The PDK used here is IHP SG13G2 with a modified .lib file: the timing, capacitance and power values were changed, while the .lef, .gds and wire RC files are unchanged. All results below are for the modified .lib, and differ from what the original PDK gives.

--- config.mk ---
export PLATFORM = ihp-sg13g2
export DESIGN_NAME = ps2_scancode_decoder
export DESIGN_NICKNAME = d
export VERILOG_FILES = /design/src/rtl/ps2_pkg.sv /design/src/rtl/key_event_fifo.sv /design/src/rtl/ps2_scancode_decoder.sv
export SDC_FILE = /design/constraint.sdc
export NUM_CORES = 1
export LEC_CHECK = 0
export BUFFER_PORTS_ARGS = -buffer_cell sg13g2_buf_2
export CAP_MARGIN = 25
export CORE_UTILIZATION = 48
export DETAILED_ROUTE_END_ITERATION = 16
export LIB_FILES = /design/modified/sg13g2_stdcell_typ_1p20V_25C.lib
export PLACE_DENSITY_LB_ADDON = 0.1
export RECOVER_POWER = 100
export SETUP_SLACK_MARGIN = 0.02
export SYNTH_ARGS = -nofsm -noshare
export SYNTH_HDL_FRONTEND = slang
export SYNTH_SLANG_ARGS = --single-unit
--- constraint.sdc ---
create_clock -name clk -period 1.6 [get_ports clk]
set_clock_uncertainty 0.2 [all_clocks]
set_input_delay 0.4 -clock clk [delete_from_list [all_inputs] [get_ports clk]]
set_output_delay 0.4 -clock clk [all_outputs]
set_load 0.05 [all_outputs]
--- src/rtl/ps2_pkg.sv ---
// ps2_pkg
// Shared types and helpers for the PS/2 scancode decoder.
//   ps2_state_t   : prefix-tracking FSM states
//   PS2_EXT/BRK   : extended (E0) and break (F0) prefix bytes
//   key_event_t   : {extended, released, code} event word (10 bits)
//   ps2_frame_ok  : start/stop/odd-parity check of an 11-bit frame
package ps2_pkg;

    typedef enum logic [1:0] {
        IDLE     = 2'd0,
        GOT_E0   = 2'd1,
        GOT_F0   = 2'd2,
        GOT_E0F0 = 2'd3
    } ps2_state_t;

    localparam logic [7:0] PS2_EXT = 8'hE0;
    localparam logic [7:0] PS2_BRK = 8'hF0;

    typedef struct packed {
        logic       extended;
        logic       released;
        logic [7:0] code;
    } key_event_t;

    // Frame layout: [10] start, [9:2] d0..d7, [1] parity, [0] stop.
    // Odd parity means data bits plus parity bit contain an odd number of ones.
    function automatic logic ps2_frame_ok(input logic [10:0] frame);
        return (frame[10] == 1'b0) && (frame[0] == 1'b1) && (^frame[9:1] == 1'b1);
    endfunction

endpackage

--- src/rtl/key_event_fifo.sv ---
// key_event_fifo
// Synchronous fall-through FIFO for decoded key events.
//   clk, reset : clock, synchronous active-high reset
//   push       : write push_data this cycle (ignored when full unless popping)
//   push_data  : event word to store
//   pop        : remove head this cycle (ignored when empty)
//   rd_data    : current head (zero while empty)
//   full/empty : occupancy flags
//   count      : current occupancy, 0..DEPTH
module key_event_fifo #(
    parameter int DEPTH = 4,
    parameter int WIDTH = 10
) (
    input  logic                       clk,
    input  logic                       reset,
    input  logic                       push,
    input  logic [WIDTH-1:0]           push_data,
    input  logic                       pop,
    output logic [WIDTH-1:0]           rd_data,
    output logic                       full,
    output logic                       empty,
    output logic [$clog2(DEPTH):0]     count
);

    localparam int AW = $clog2(DEPTH);
    localparam logic [AW:0] DEPTH_C = (AW+1)'(DEPTH);

    logic [WIDTH-1:0] mem [DEPTH];
    logic [AW-1:0]    wr_ptr_reg;
    logic [AW-1:0]    rd_ptr_reg;
    logic [AW:0]      count_reg;
    logic             push_ok;
    logic             pop_ok;

    assign full  = (count_reg == DEPTH_C);
    assign empty = (count_reg == '0);
    assign count = count_reg;

    // A pop frees the slot the push needs, so a full FIFO still accepts
    // a write in the same cycle as a read.
    assign pop_ok  = pop && !empty;
    assign push_ok = push && (!full || pop_ok);

    // Head is held in registers; gate to zero so an empty FIFO shows no stale data.
    assign rd_data = empty ? '0 : mem[rd_ptr_reg];

    // Storage has no reset so it can map onto plain memory.
    always_ff @(posedge clk) begin
        if (push_ok) begin
            mem[wr_ptr_reg] <= push_data;
        end
    end

    // Pointers wrap naturally because DEPTH is a power of two.
    always_ff @(posedge clk) begin
        if (reset) begin
            wr_ptr_reg <= '0;
            rd_ptr_reg <= '0;
            count_reg  <= '0;
        end else begin
            if (push_ok) begin
                wr_ptr_reg <= wr_ptr_reg + 1'b1;
            end
            if (pop_ok) begin
                rd_ptr_reg <= rd_ptr_reg + 1'b1;
            end
            case ({push_ok, pop_ok})
                2'b10:   count_reg <= count_reg + 1'b1;
                2'b01:   count_reg <= count_reg - 1'b1;
                default: count_reg <= count_reg;
            endcase
        end
    end

endmodule

--- src/rtl/ps2_scancode_decoder.sv ---
// ps2_scancode_decoder
// Turns strobed 11-bit PS/2 frames into {extended, released, code} key events.
//   clk, reset   : clock, synchronous active-high reset
//   frame_in     : captured frame ([10] start, [9:2] d0..d7, [1] parity, [0] stop)
//   frame_strobe : one-cycle pulse, frame_in is valid this cycle
//   ev_valid     : event FIFO head is valid
//   ev_data      : head event {extended, released, code[7:0]}
//   ev_ready     : consumer takes the head this cycle
//   frame_error  : pulse, bad start/stop/parity
//   seq_error    : pulse, illegal prefix sequence
//   overflow     : pulse, event dropped because the FIFO was full
//   ev_count     : FIFO occupancy
module ps2_scancode_decoder
    import ps2_pkg::*;
#(
    parameter int FIFO_DEPTH = 4
) (
    input  logic                          clk,
    input  logic                          reset,
    input  logic [10:0]                   frame_in,
    input  logic                          frame_strobe,
    output logic                          ev_valid,
    output logic [9:0]                    ev_data,
    input  logic                          ev_ready,
    output logic                          frame_error,
    output logic                          seq_error,
    output logic                          overflow,
    output logic [$clog2(FIFO_DEPTH):0]   ev_count
);

    ps2_state_t state_reg;
    ps2_state_t state_next;
    logic       frame_error_reg;
    logic       frame_error_next;
    logic       seq_error_reg;
    logic       seq_error_next;
    logic       overflow_reg;
    logic       overflow_next;

    logic [7:0] code;
    logic       frame_ok;
    logic       is_ext;
    logic       is_brk;
    logic       emit;
    key_event_t ev_next;
    logic       fifo_full;
    logic       fifo_empty;
    logic [9:0] fifo_head;

    // d0 arrives first and sits at frame bit 9; reverse into code[7:0].
    for (genvar gi = 0; gi < 8; gi++) begin : g_code
        assign code[gi] = frame_in[9-gi];
    end

    assign frame_ok = ps2_frame_ok(frame_in);
    assign is_ext   = (code == PS2_EXT);
    assign is_brk   = (code == PS2_BRK);

    always_comb begin
        state_next       = state_reg;
        emit             = 1'b0;
        ev_next.extended = 1'b0;
        ev_next.released = 1'b0;
        ev_next.code     = code;
        frame_error_next = 1'b0;
        seq_error_next   = 1'b0;
        if (frame_strobe) begin
            if (!frame_ok) begin
                // A corrupted byte may have been part of a prefix; start over.
                frame_error_next = 1'b1;
                state_next       = IDLE;
            end else begin
                case (state_reg)
                    IDLE: begin
                        if (is_ext) begin
                            state_next = GOT_E0;
                        end else if (is_brk) begin
                            state_next = GOT_F0;
                        end else begin
                            emit = 1'b1;
                        end
                    end
                    GOT_E0: begin
                        if (is_brk) begin
                            state_next = GOT_E0F0;
                        end else if (is_ext) begin
                            // Repeated E0 is flagged but the extended prefix is kept.
                            seq_error_next = 1'b1;
                        end else begin
                            emit             = 1'b1;
                            ev_next.extended = 1'b1;
                            state_next       = IDLE;
                        end
                    end
                    GOT_F0: begin
                        state_next = IDLE;
                        if (is_ext || is_brk) begin
                            seq_error_next = 1'b1;
                        end else begin
                            emit             = 1'b1;
                            ev_next.released = 1'b1;
                        end
                    end
                    default: begin // GOT_E0F0
                        state_next = IDLE;
                        if (is_ext || is_brk) begin
                            seq_error_next = 1'b1;
                        end else begin
                            emit             = 1'b1;
                            ev_next.extended = 1'b1;
                            ev_next.released = 1'b1;
                        end
                    end
                endcase
            end
        end
    end

    // Dropped only when full and the consumer is not freeing a slot this cycle.
    assign overflow_next = emit && fifo_full && !ev_ready;

    always_ff @(posedge clk) begin
        if (reset) begin
            state_reg       <= IDLE;
            frame_error_reg <= 1'b0;
            seq_error_reg   <= 1'b0;
            overflow_reg    <= 1'b0;
        end else begin
            state_reg       <= state_next;
            frame_error_reg <= frame_error_next;
            seq_error_reg   <= seq_error_next;
            overflow_reg    <= overflow_next;
        end
    end

    key_event_fifo #(
        .DEPTH (FIFO_DEPTH),
        .WIDTH (10)
    ) u_fifo (
        .clk       (clk),
        .reset     (reset),
        .push      (emit),
        .push_data (ev_next),
        .pop       (ev_ready),
        .rd_data   (fifo_head),
        .full      (fifo_full),
        .empty     (fifo_empty),
        .count     (ev_count)
    );

    assign ev_valid    = !fifo_empty;
    assign ev_data     = fifo_head;
    assign frame_error = frame_error_reg;
    assign seq_error   = seq_error_reg;
    assign overflow    = overflow_reg;

endmodule

--- ihp-sg13g2_excerpts/config.mk ---
# From ihp-sg13g2/config.mk (excerpt)
# The design's config.mk overrides what is set with ?=.
export DONT_USE_CELLS += \
sg13g2_lgcp_1 \
sg13g2_sighold \
sg13g2_slgcp_1 \
sg13g2_dfrbp_2
export IO_PLACER_V ?= Metal2
export IO_PLACER_H ?= Metal3
export MIN_ROUTING_LAYER    ?= Metal2
export MAX_ROUTING_LAYER    ?= Metal5
--- ihp-sg13g2_excerpts/tech.lef ---
# From ihp-sg13g2/lef/sg13g2_tech.lef (excerpt)
LAYER Metal2
  TYPE ROUTING ;
  DIRECTION VERTICAL ;
  PITCH 0.48 ;
  WIDTH 0.20 ;
END Metal2
LAYER Metal3
  TYPE ROUTING ;
  DIRECTION HORIZONTAL ;
  PITCH 0.42 ;
  WIDTH 0.20 ;
END Metal3
LAYER Metal4
  TYPE ROUTING ;
  DIRECTION VERTICAL ;
  PITCH 0.48 ;
  WIDTH 0.20 ;
END Metal4
LAYER Metal5
  TYPE ROUTING ;
  DIRECTION HORIZONTAL ;
  PITCH 0.42 ;
  WIDTH 0.20 ;
END Metal5
# From ihp-sg13g2/lef/sg13g2_stdcell.lef (excerpt)
SITE CoreSite
  CLASS CORE ;
  SIZE 0.48 BY 3.78 ;
END CoreSite
--- ihp-sg13g2_excerpts/setRC.tcl ---
# From ihp-sg13g2/setRC.tcl (excerpt)
# kohm/um and pF/um, for estimates until the routed wires are extracted.
set_layer_rc -layer Metal2 -resistance 2.53519E-03 -capacitance 1.69121E-04
set_layer_rc -layer Metal3 -resistance 1.54329E-03 -capacitance 1.82832E-04
set_layer_rc -layer Metal4 -resistance 6.31424E-04 -capacitance 1.66454E-04
set_layer_rc -layer Metal5 -resistance 6.84051E-04 -capacitance 8.57431E-05
set_wire_rc -signal -resistance 2.07259E-03 -capacitance 1.73072E-04
set_wire_rc -clock -resistance 2.48603E-03 -capacitance 1.44812E-04
--- ihp-sg13g2_excerpts/modified/cells.lib ---
/* modified .lib: these are not the original PDK's values */
/* Excerpt of the modified library that the flow read. Cells: for some kinds of gate, the type with
   the most total area after synthesis. It also covers part of the worst setup path after synthesis.
   Some of that path's arcs have their delay table, with only the index points near the path's slews
   and loads. Of an arc's conditions, only those that set its delay on the path are kept. Further
   tables are examples, with their first few index points only. Everything else is left out. */
/* /design/modified/sg13g2_stdcell_typ_1p20V_25C.lib (modified) */
library (sg13g2_stdcell_typ_1p20V_25C) {
  delay_model : table_lookup;
  capacitive_load_unit (1,pf);
  leakage_power_unit : "1pW";
  time_unit : "1ns";
  voltage_unit : "1V";
  nom_voltage : 1.2;
  power_lut_template (POWER_7x7ds1) {
    variable_1 : input_transition_time;
    variable_2 : total_output_net_capacitance;
  }
  lu_table_template (TIMING_DELAY_7x7ds1) {
    variable_1 : input_net_transition;
    variable_2 : total_output_net_capacitance;
  }
  power_lut_template (passive_POWER_7x1ds1) {
    variable_1 : input_transition_time;
  }
  cell (sg13g2_a21oi_1) {
    area : 9.072;
    cell_leakage_power : 127.069;
    pin (Y) {
      direction : "output";
      function : "!((A1*A2)+B1)";
    }
    pin (A1) {
      direction : "input";
      capacitance : 0.00256183;
    }
    pin (A2) {
      direction : "input";
      capacitance : 0.00259207;
    }
    pin (B1) {
      direction : "input";
      capacitance : 0.00244655;
    }
  }
  cell (sg13g2_a221oi_1) {
    area : 14.5152;
    pin (Y) {
      direction : "output";
      function : "!((A1*A2)+(B1*B2)+C1)";
      timing () {
        related_pin : "B1";
        timing_sense : negative_unate;
        timing_type : combinational;
        when : "(A1 * !A2 * B2 * !C1)";
        cell_fall (TIMING_DELAY_7x7ds1) {
          index_1 ("0.0186, 0.0966, 0.174");
          index_2 ("0.001, 0.0234");
          values ( \
            "0.0306181, 0.0941638", \
            "0.0517476, 0.122521", \
            "0.0651976, 0.147547" \
          );
        }
      }
    }
    pin (A1) {
      direction : "input";
      capacitance : 0.00252157;
    }
    pin (A2) {
      direction : "input";
      capacitance : 0.0025521;
    }
    pin (B1) {
      direction : "input";
      capacitance : 0.00248585;
    }
    pin (B2) {
      direction : "input";
      capacitance : 0.0025675;
    }
    pin (C1) {
      direction : "input";
      capacitance : 0.00242752;
    }
  }
  cell (sg13g2_and3_1) {
    area : 12.7008;
    cell_leakage_power : 217.06;
    pin (X) {
      direction : "output";
      function : "(A*B*C)";
      timing () {
        related_pin : "A";
        timing_sense : positive_unate;
        timing_type : combinational;
        cell_rise (TIMING_DELAY_7x7ds1) {
          index_1 ("0.0186, 0.0966, 0.174");
          index_2 ("0.001, 0.0234");
          values ( \
            "0.0755163, 0.139027", \
            "0.102228, 0.166167", \
            "0.121673, 0.186902" \
          );
        }
      }
    }
    pin (A) {
      direction : "input";
      capacitance : 0.00207929;
    }
    pin (B) {
      direction : "input";
      capacitance : 0.00206182;
    }
    pin (C) {
      direction : "input";
      capacitance : 0.00206843;
    }
  }
  cell (sg13g2_buf_4) {
    area : 14.5152;
    pin (X) {
      direction : "output";
      function : "A";
      timing () {
        related_pin : "A";
        timing_sense : positive_unate;
        timing_type : combinational;
        cell_fall (TIMING_DELAY_7x7ds1) {
          index_1 ("0.0186, 0.0966");
          index_2 ("0.001, 0.0936, 0.156");
          values ( \
            "0.0380912, 0.0772541, 0.098856", \
            "0.0609055, 0.100684, 0.122381" \
          );
        }
      }
    }
    pin (A) {
      direction : "input";
      capacitance : 0.00348002;
    }
  }
  cell (sg13g2_buf_8) {
    area : 23.5872;
    cell_leakage_power : 512.591;
    pin (X) {
      direction : "output";
      function : "A";
    }
    pin (A) {
      direction : "input";
      capacitance : 0.00805183;
    }
  }
  cell (sg13g2_dfrbpq_1) {
    area : 48.9888;
    cell_leakage_power : 617.724;
    pin (Q) {
      direction : "output";
      function : "IQ";
      timing () {
        related_pin : "CLK";
        timing_sense : non_unate;
        timing_type : rising_edge;
        cell_rise (TIMING_DELAY_7x7ds1) {
          index_1 ("0.0186, 0.0966, 0.174");
          index_2 ("0.001, 0.0234");
          values ( \
            "0.140681, 0.1994", \
            "0.174495, 0.233732", \
            "0.197597, 0.256725" \
          );
        }
      }
    }
    pin (CLK) {
      direction : "input";
      capacitance : 0.00312974;
      internal_power () {
        rise_power (passive_POWER_7x1ds1) {
          index_1 ("0.0186, 0.0966");
          values ( \
            "0.0146922, 0.0141785" \
          );
        }
      }
    }
    pin (D) {
      direction : "input";
      capacitance : 0.00160417;
    }
    pin (RESET_B) {
      direction : "input";
      capacitance : 0.00574793;
    }
    ff (IQ,IQN) {
      clear : "RESET_B'";
      clocked_on : "CLK";
      next_state : "D";
    }
  }
  cell (sg13g2_inv_1) {
    area : 5.4432;
    cell_leakage_power : 86.3144;
    pin (Y) {
      direction : "output";
      function : "!(A)";
      timing () {
        related_pin : "A";
        timing_sense : negative_unate;
        timing_type : combinational;
        cell_rise (TIMING_DELAY_7x7ds1) {
          index_1 ("0.0186, 0.0966");
          index_2 ("0.001, 0.0234, 0.039");
          values ( \
            "0.0185082, 0.0764072, 0.115323", \
            "0.0358501, 0.114641, 0.155108" \
          );
        }
      }
    }
    pin (A) {
      direction : "input";
      capacitance : 0.00326889;
    }
  }
  cell (sg13g2_mux2_1) {
    area : 18.144;
    cell_leakage_power : 371.972;
    pin (X) {
      direction : "output";
      function : "(!S*A0)+(S*A1)";
      timing () {
        related_pin : "S";
        timing_sense : negative_unate;
        timing_type : combinational;
        when : "(A0 * !A1)";
        cell_fall (TIMING_DELAY_7x7ds1) {
          index_1 ("0.0186, 0.0966");
          index_2 ("0.001, 0.0234");
          values ( \
            "0.0748478, 0.110529", \
            "0.0928757, 0.128518" \
          );
        }
      }
      internal_power () {
        related_pin : "S";
        rise_power (POWER_7x7ds1) {
          index_1 ("0.0186, 0.0966");
          index_2 ("0.001, 0.0234, 0.039");
          values ( \
            "0.012889, 0.0134295, 0.0134685", \
            "0.0127593, 0.0132724, 0.0133553" \
          );
        }
      }
    }
    pin (A0) {
      direction : "input";
      capacitance : 0.00264152;
    }
    pin (A1) {
      direction : "input";
      capacitance : 0.00274038;
    }
    pin (S) {
      direction : "input";
      capacitance : 0.00479779;
    }
  }
  cell (sg13g2_nand2_1) {
    area : 7.2576;
    cell_leakage_power : 119.431;
    pin (Y) {
      direction : "output";
      function : "!(A*B)";
    }
    pin (A) {
      direction : "input";
      capacitance : 0.00256848;
    }
    pin (B) {
      direction : "input";
      capacitance : 0.00265053;
    }
  }
  cell (sg13g2_nand2b_2) {
    area : 14.5152;
    pin (Y) {
      direction : "output";
      function : "!(!A_N*B)";
      timing () {
        related_pin : "A_N";
        timing_sense : positive_unate;
        timing_type : combinational;
        cell_fall (TIMING_DELAY_7x7ds1) {
          index_1 ("0.0186, 0.0966");
          index_2 ("0.001, 0.0468");
          values ( \
            "0.0454753, 0.101646", \
            "0.066089, 0.122381" \
          );
        }
      }
    }
    pin (A_N) {
      direction : "input";
      capacitance : 0.00195772;
    }
    pin (B) {
      direction : "input";
      capacitance : 0.00499794;
    }
  }
  cell (sg13g2_nor2b_1) {
    area : 9.072;
    cell_leakage_power : 98.9961;
    pin (Y) {
      direction : "output";
      function : "!(A+!B_N)";
    }
    pin (A) {
      direction : "input";
      capacitance : 0.00312812;
    }
    pin (B_N) {
      direction : "input";
      capacitance : 0.00242455;
    }
  }
  cell (sg13g2_nor3_2) {
    area : 16.3296;
    pin (Y) {
      direction : "output";
      function : "!(A+B+C)";
      timing () {
        related_pin : "C";
        timing_sense : negative_unate;
        timing_type : combinational;
        cell_rise (TIMING_DELAY_7x7ds1) {
          index_1 ("0.0186, 0.0966");
          index_2 ("0.001, 0.0468");
          values ( \
            "0.0375013, 0.205356", \
            "0.0563172, 0.2291" \
          );
        }
      }
    }
    pin (A) {
      direction : "input";
      capacitance : 0.00616287;
    }
    pin (B) {
      direction : "input";
      capacitance : 0.00615443;
    }
    pin (C) {
      direction : "input";
      capacitance : 0.00596188;
    }
  }
  cell (sg13g2_o21ai_1) {
    area : 9.072;
    cell_leakage_power : 174.763;
    pin (Y) {
      direction : "output";
      function : "!((A1+A2)*B1)";
      timing () {
        related_pin : "A1";
        timing_sense : negative_unate;
        timing_type : combinational;
        cell_rise (TIMING_DELAY_7x7ds1) {
          index_1 ("0.0186, 0.0966, 0.174");
          index_2 ("0.001, 0.0234");
          values ( \
            "0.0394365, 0.13194", \
            "0.0562555, 0.151059", \
            "0.0671916, 0.167421" \
          );
        }
      }
    }
    pin (A1) {
      direction : "input";
      capacitance : 0.00266352;
    }
    pin (A2) {
      direction : "input";
      capacitance : 0.00263907;
    }
    pin (B1) {
      direction : "input";
      capacitance : 0.00253561;
    }
  }
  cell (sg13g2_or4_2) {
    area : 16.3296;
    cell_leakage_power : 137.769;
    pin (X) {
      direction : "output";
      function : "(A+B+C+D)";
      timing () {
        related_pin : "A";
        timing_sense : positive_unate;
        timing_type : combinational;
        cell_rise (TIMING_DELAY_7x7ds1) {
          index_1 ("0.0186, 0.0966");
          index_2 ("0.001, 0.0468");
          values ( \
            "0.0753835, 0.148737", \
            "0.119406, 0.193002" \
          );
        }
      }
    }
    pin (A) {
      direction : "input";
      capacitance : 0.00254224;
    }
    pin (B) {
      direction : "input";
      capacitance : 0.00247018;
    }
    pin (C) {
      direction : "input";
      capacitance : 0.00243887;
    }
    pin (D) {
      direction : "input";
      capacitance : 0.00235428;
    }
  }
  cell (sg13g2_tiehi) {
    area : 7.2576;
    cell_leakage_power : 78.9699;
    pin (L_HI) {
      direction : "output";
      function : "1";
    }
  }
  cell (sg13g2_xnor2_1) {
    area : 14.5152;
    cell_leakage_power : 223.982;
    pin (Y) {
      direction : "output";
      function : "!(A^B)";
      internal_power () {
        related_pin : "B";
        rise_power (POWER_7x7ds1) {
          index_1 ("0.0186, 0.0966, 0.174");
          index_2 ("0.001, 0.0234, 0.039");
          values ( \
            "0.00707965, 0.00705022, 0.00688961", \
            "0.00677955, 0.00691986, 0.00688576", \
            "0.00678451, 0.00693226, 0.00688332" \
          );
        }
      }
    }
    pin (A) {
      direction : "input";
      capacitance : 0.004385;
    }
    pin (B) {
      direction : "input";
      capacitance : 0.00396888;
    }
  }
  cell (sg13g2_xor2_1) {
    area : 14.5152;
    pin (X) {
      direction : "output";
      function : "(A^B)";
      timing () {
        related_pin : "B";
        timing_sense : positive_unate;
        timing_type : combinational;
        when : "!A";
        cell_rise (TIMING_DELAY_7x7ds1) {
          index_1 ("0.0186, 0.0966, 0.174");
          index_2 ("0.001, 0.0234");
          values ( \
            "0.0568927, 0.154544", \
            "0.0806938, 0.179995", \
            "0.0968757, 0.196235" \
          );
        }
      }
    }
    pin (A) {
      direction : "input";
      capacitance : 0.00448131;
    }
    pin (B) {
      direction : "input";
      capacitance : 0.00400578;
    }
  }
}
(results with the modified .lib)
After elaboration in Yosys (flattened, before gate mapping)
Memories as Yosys holds them, arrays and structs flattened. A register that Yosys moved wholly into a read port is not among the register bits. Index checks and enable logic that the tools add are counted.

Reduce and logical (&&, ||, !) cells: 20. Bitwise logic cells: 3. Muxes and demuxes: 30. $add $sub $neg: 4. Eq/ne operators: 9.

Operators by type and width (count): two-way mux 2 bit (10); == test 8 bit (second input constant) (2); two-way mux 1 bit (13); two-way mux 10 bit (1); XOR reduction 9 bit (1); != test 4 bit (second input constant) (2); one-hot mux 1 bit (2 select lines) (4); logical AND 1 bit (6); one-hot mux 3 bit (2 select lines) (1); OR reduction 2 bit (3); adder 2 x 1 -> 2 bit (second input constant) (2); == test 2 x 1 -> 1 bit (second input constant) (2); == test 2 bit (second input constant) (2); one-hot mux 2 bit (2 select lines) (1); adder 3 x 1 -> 3 bit (second input constant) (1); == test 3 bit (second input constant) (1); zero test 1 bit (3); zero test 3 bit (1); NOT 1 bit (3); AND reduction 3 bit (1); OR reduction 3 bit (1); subtractor 3 x 1 -> 3 bit (second input constant) (1); zero test 2 bit (1); logical OR 1 bit (2); nonzero test 2 bit (1).

Output and inout bits: 17. Logic and storage cells: 74. Memories kept: 1. Input port bits: 15. Bits in writable memories: 40. Flip-flop bits (word level): 12.

Memory list: u_fifo.mem (depth 4, width 10, rd ports 1, clocked after memory_dff 1, write ports 1, line key_event_fifo.sv:28) `logic [WIDTH-1:0] mem [DEPTH];`.

Logic depth before layout (Yosys ltp)
Depth in word-level cells: 9. Depth in mapped cells: 11. Gate-level depth less buffers: 8.

Modules after synthesis
Synthesis repeated with hierarchy kept, for this count alone.

Cells, all modules: 209. Area total of the unflattened synthesis: 4871.7 um^2.

Modules (own cells, without submodules): key_event_fifo (cells an instance 162, area each 4147.7 um^2, instances 1); ps2_scancode_decoder (cells an instance 47, area each 723.9 um^2, instances 1).

Worst setup path after synthesis
Ideal clock, no wire load.

Kind: input-to-reg. Start: input port frame_in[2]. End: memory u_fifo.mem[0][9]. Buffers on the path: 2. Stages: 10. Setup slack: 70 ps. Setup time: 105 ps. Arrival time: 1225 ps. Path through: xor2_1 > xor2_1 > xnor2_1 > xnor2_1 > a221oi_1 > buf_4 > nand2b_2 > nor3_2 > buf_8 > mux2_1.

Cells in the longest elaborated chain, start to end: 9.

RTL lines: start: declaration (line ps2_scancode_decoder.sv:20) `input logic [10:0] frame_in,`; == test 8 bit (on tied branches) (line ps2_scancode_decoder.sv:57, ps2_scancode_decoder.sv:56); two-way mux 1 bit (tied with other cells) (line ps2_scancode_decoder.sv:77) `end else if (is_brk) begin`; two-way mux 1 bit (on tied branches); one-hot mux 1 bit (2 select lines) (line ps2_scancode_decoder.sv:73) `case (state_reg)`; two-way mux 1 bit (line ps2_scancode_decoder.sv:68) `if (!frame_ok) begin`; two-way mux 1 bit (line ps2_scancode_decoder.sv:67) `if (frame_strobe) begin`; logical AND 1 bit (line key_event_fifo.sv:42) `assign push_ok = push && (!full || pop_ok);`; two-way mux 1 bit (line key_event_fifo.sv:49) `if (push_ok) begin`; two-way mux 1 bit (not written as such) (line key_event_fifo.sv:50) `mem[wr_ptr_reg] <= push_data;`; end: declaration (line key_event_fifo.sv:28).

Several ways; a longest one is shown, not always the timed one.

Final worst setup path
Start: input port frame_in[4]. End: register u_fifo.count_reg[1] (netlist: u_fifo.count[1]).

Cells in the longest elaborated chain, start to end: 9.

RTL lines: == test 8 bit (on tied branches) (line ps2_scancode_decoder.sv:57, ps2_scancode_decoder.sv:56); two-way mux 1 bit (tied with other cells) (line ps2_scancode_decoder.sv:77); two-way mux 1 bit (on tied branches); one-hot mux 1 bit (2 select lines) (line ps2_scancode_decoder.sv:73); two-way mux 1 bit * (line ps2_scancode_decoder.sv:68); two-way mux 1 bit * (line ps2_scancode_decoder.sv:67); logical AND 1 bit * (line key_event_fifo.sv:42); == test 2 x 1 -> 1 bit / == test 2 bit (equally long branches) (line key_event_fifo.sv:67) `case ({push_ok, pop_ok})`; one-hot mux 3 bit (2 select lines) / nonzero test 2 bit (equally long branches); end signal: assignment (line key_event_fifo.sv:68) `2'b10: count_reg <= count_reg + 1'b1;`; end signal: assignment (line key_event_fifo.sv:69) `2'b01: count_reg <= count_reg - 1'b1;`; end signal: assignment (line key_event_fifo.sv:70) `default: count_reg <= count_reg;`; end: declaration (line key_event_fifo.sv:31) `logic [AW:0] count_reg;`.

Every way passes the cells marked *; elsewhere a longest branch is shown, timed or not. A chain may end at the register's enable or synchronous reset.

Cells and area after synthesis, for the excerpt's cell types
Cells by type: dfrbpq_1 (count 54, area 2645.4 um^2); mux2_1 (count 39, area 707.6 um^2); xnor2_1 (count 9, area 130.6 um^2); buf_8 (count 5, area 117.9 um^2); nor2b_1 (count 11, area 99.8 um^2); a21oi_1 (count 10, area 90.7 um^2); xor2_1 (count 5, area 72.6 um^2); nand2_1 (count 8, area 58.1 um^2); inv_1 (count 9, area 49.0 um^2); nor3_2 (count 3, area 49.0 um^2); buf_4 (count 3, area 43.5 um^2); and3_1 (count 3, area 38.1 um^2); a221oi_1 (count 2, area 29.0 um^2); o21ai_1 (count 2, area 18.1 um^2); or4_2 (count 1, area 16.3 um^2); nand2b_2 (count 1, area 14.5 um^2); tiehi (count 1, area 7.3 um^2); other types (15) (count 62, area 885.4 um^2); total (count 228, area 5073.1 um^2).

Slew, load and delay along the worst setup path after synthesis
Ideal clock, no wire load.

Kind: input-to-reg. Arrival at the input port: 0.4000 ns.

Arc by arc: xor2_1 (arc B -> X, edges rise -> rise, slew at the input 0.0000 ns, load capacitance 0.0090 pF, arc delay 0.0857 ns); xor2_1 (arc A -> X, edges rise -> rise, slew at the input 0.0771 ns, load capacitance 0.0141 pF, arc delay 0.1349 ns); xnor2_1 (arc B -> Y, edges rise -> rise, slew at the input 0.1106 ns, load capacitance 0.0102 pF, arc delay 0.1046 ns); xnor2_1 (arc A -> Y, edges rise -> rise, slew at the input 0.0943 ns, load capacitance 0.0065 pF, arc delay 0.0910 ns); a221oi_1 (arc B1 -> Y, edges rise -> fall, slew at the input 0.0673 ns, load capacitance 0.0033 pF, arc delay 0.0509 ns); buf_4 (arc A -> X, edges fall -> fall, slew at the input 0.0489 ns, load capacitance 0.0316 pF, arc delay 0.0600 ns); nand2b_2 (arc A_N -> Y, edges fall -> fall, slew at the input 0.0241 ns, load capacitance 0.0316 pF, arc delay 0.0845 ns); nor3_2 (arc C -> Y, edges fall -> rise, slew at the input 0.0576 ns, load capacitance 0.0082 pF, arc delay 0.0736 ns); buf_8 (arc A -> X, edges rise -> rise, slew at the input 0.0750 ns, load capacitance 0.0484 pF, arc delay 0.0622 ns); mux2_1 (arc S -> X, edges rise -> fall, slew at the input 0.0241 ns, load capacitance 0.0016 pF, arc delay 0.0771 ns).

Arrival time: 1.2246 ns. Required time: 1.2948 ns. Setup slack: 0.0702 ns.

(results with the modified .lib)
==> results.ini <==
[die]
std_cell_rows=26
pin_count=32
coreArea_sq_um=10000
die_x_um=138
start_util_pct=50.5
dieArea_sq_um=19000
die_h_um=138
nWellTaps=0

[global_route]
use_metal2_pct=15.9
grt_pass1_wl_mm=13.2
grt_pass1_vias=2048
grt.busiest_layer=Metal2
grt_usage_pct=6.32
antenna_found_initial=0
grt_use_metal4_pct=0
grtUsagemetal3_pct=10.1
grt_max_degree=9
grt_overflow=0

[worst_setup_path]
crit_fanout=8
worstSetupPathType=in -> reg
arrival_ps=1290
end_kind=flip-flop
cp-start-kind=input pin
required_ps=1410

[pwr]
power_density_nw_per_um2=636
leakage_nw=375
total_power_w=0.00374
max-vdd-ir-drop_v=0.00638

[sta]
postLayoutSetupSlackWorst_ps=124
worst_pin_slew_ps=200
drv_fanout=0
setup-tns-final_ps=0
finalCriticalPeriod_ps=1480
rsz0062_at_grt=false
fmax_mhz=678
min_period_over_period_pct=92.2
setup_viol=0
relSlewSlack_pct=92.0
hold_viol=0
drv_slew=0

[cts]
post-cts-setup-buffers=0
path_clk_slew_ps=30
h-tree-depth=3
cts_tree=built
clk_latency_ps=140
cts_resized=0
cts.sinks=54
cts_buffers=9
cts.path.max_buffers=2
postCtsHoldBufs=0
clockRootBuffer=buf_4

[yosys]
yosys_warnings=1
synth-seq-cells=54
yosysTopAreaCellShare_pct=52.1
ys_top_cells_by_area=dfrbpq_1, mux2_1, mux4_1
syn-mean-instance-area_sq_um=22.3
syn-cell-area_sq_um=5070
postSynthCellCount=228
synth.largest_area_cell=dfrbpq_1
ys_seq_area_share_pct=52.1
synth_ff_type=dfrbpq_1
synth_cell_types=32

[final_layout]
final_cell_mix=dfrbpq_1, tiehi, buf_1, mux2_1, buf_2
area_growth_pct=15.9
final_layout_size_suffix_gt1_share_pct=10.3
largest_register_ffs=40
multi_input_area_sq_um=2170
n_fill_cell=534
diodes=0
nNetsFinal=356
fin_util_pct=58.5
seqCellArea_sq_um=2650

[drt]
drc=0
ant_nets=0
vias=1892
wl_per_cell_um=24.3
drt_iter0_drc=172
vias_per_cell=5.55
wl_mm=8.29
drt_first_pass_iters=4

[placement]
portBuffers=31
place_congestion=0.472
hpwl_mm=6.46
dp_worst_setup_slack_ps=-19.5

[flow_run]
max_cap_violations=0

[run_status]
status=finished clean

[min_path]
hold_class=reg -> reg

logic make-up after synthesis:
family / count (synthesis) / synth area share [%]
buffers and inverters: 22 / 4.86
XOR/XNOR: 14 / 4.01
other: 1 / 0.143
AND/OR/NAND/NOR: 70 / 13.2
AO/OA/AOI/OAI: 15 / 2.97
multiplexers: 52 / 22.6
flip-flops: 54 / 52.1
final timing paths:
kind | slack, ps | startpoint | depth (start not counted) | to
hold / removal | 40 | u_fifo.mem[2][8]$_DFFE_PP_ | 1 | u_fifo.mem[2][8]$_DFFE_PP_
setup / recovery | 120 | frame_in[4] | 11 | u_fifo.count[1]$_SDFFE_PP0P_
setup reg to reg | 620 | u_fifo.count[1]$_SDFFE_PP0P_ | 6 | u_fifo.mem[1][7]$_DFFE_PP_
hold reg to reg | 40 | u_fifo.mem[2][8]$_DFFE_PP_ | 1 | u_fifo.mem[2][8]$_DFFE_PP_
Yosys cell counts (4+ instances only):
cell,number
nor2b_1,11
xnor2_1,9
mux4_1,10
nor4_1,4
nand2_1,8
mux2_1,39
nand2b_1,4
dfrbpq_1,54
buf_8,5
nor3_1,9
nor2_1,12
a21oi_1,10
inv_1,9
xor2_1,5
nand3_1,5
buf_1,5
power breakdown:
group,switching (W),total [W],internal [W]
registers,0.0000519,0.00279,0.00273
logic,0.000140,0.000459,0.000319
clock network,0.000304,0.000492,0.000188
critical path, cell delays in order:
cell	delay [ps]
buf_2	40
xor2_1	100
xor2_1	120
buf_1	70
mux2_2	60
nand3_1	40
a221oi_1	130
buf_2	90
and2_1	80
a221oi_1	40
nor4_1	120
layout make-up:
type / count / area share [%]
inverters: 9 / 0.833
flip-flops and latches: 54 / 45.0
clock inverters: 2 / 0.185
tie cells: 54 / 6.67
repair buffers: 62 / 8.18
multi-input cells: 151 / 36.9
clock buffers: 9 / 2.22
layer usage:
layer	share of wire, %	wire length, um	up-vias
Metal2	52	4320	833
Metal4	2.3	194	0
Metal5	0	0	-
Metal1	-	-	1032
Metal3	46	3780	27
stage by stage:
stage                     cells  hold WS [ps]  area (sq um)
after floorplan             281          27.7          5460
after global placement      330          35.0          5800
after detailed placement    330          36.3          5800
after CTS                   341          45.0          5940
after global routing        341          51.7          5880
final                       341          41.8          5880
Note: power is estimated with default switching activity, not from simulation.
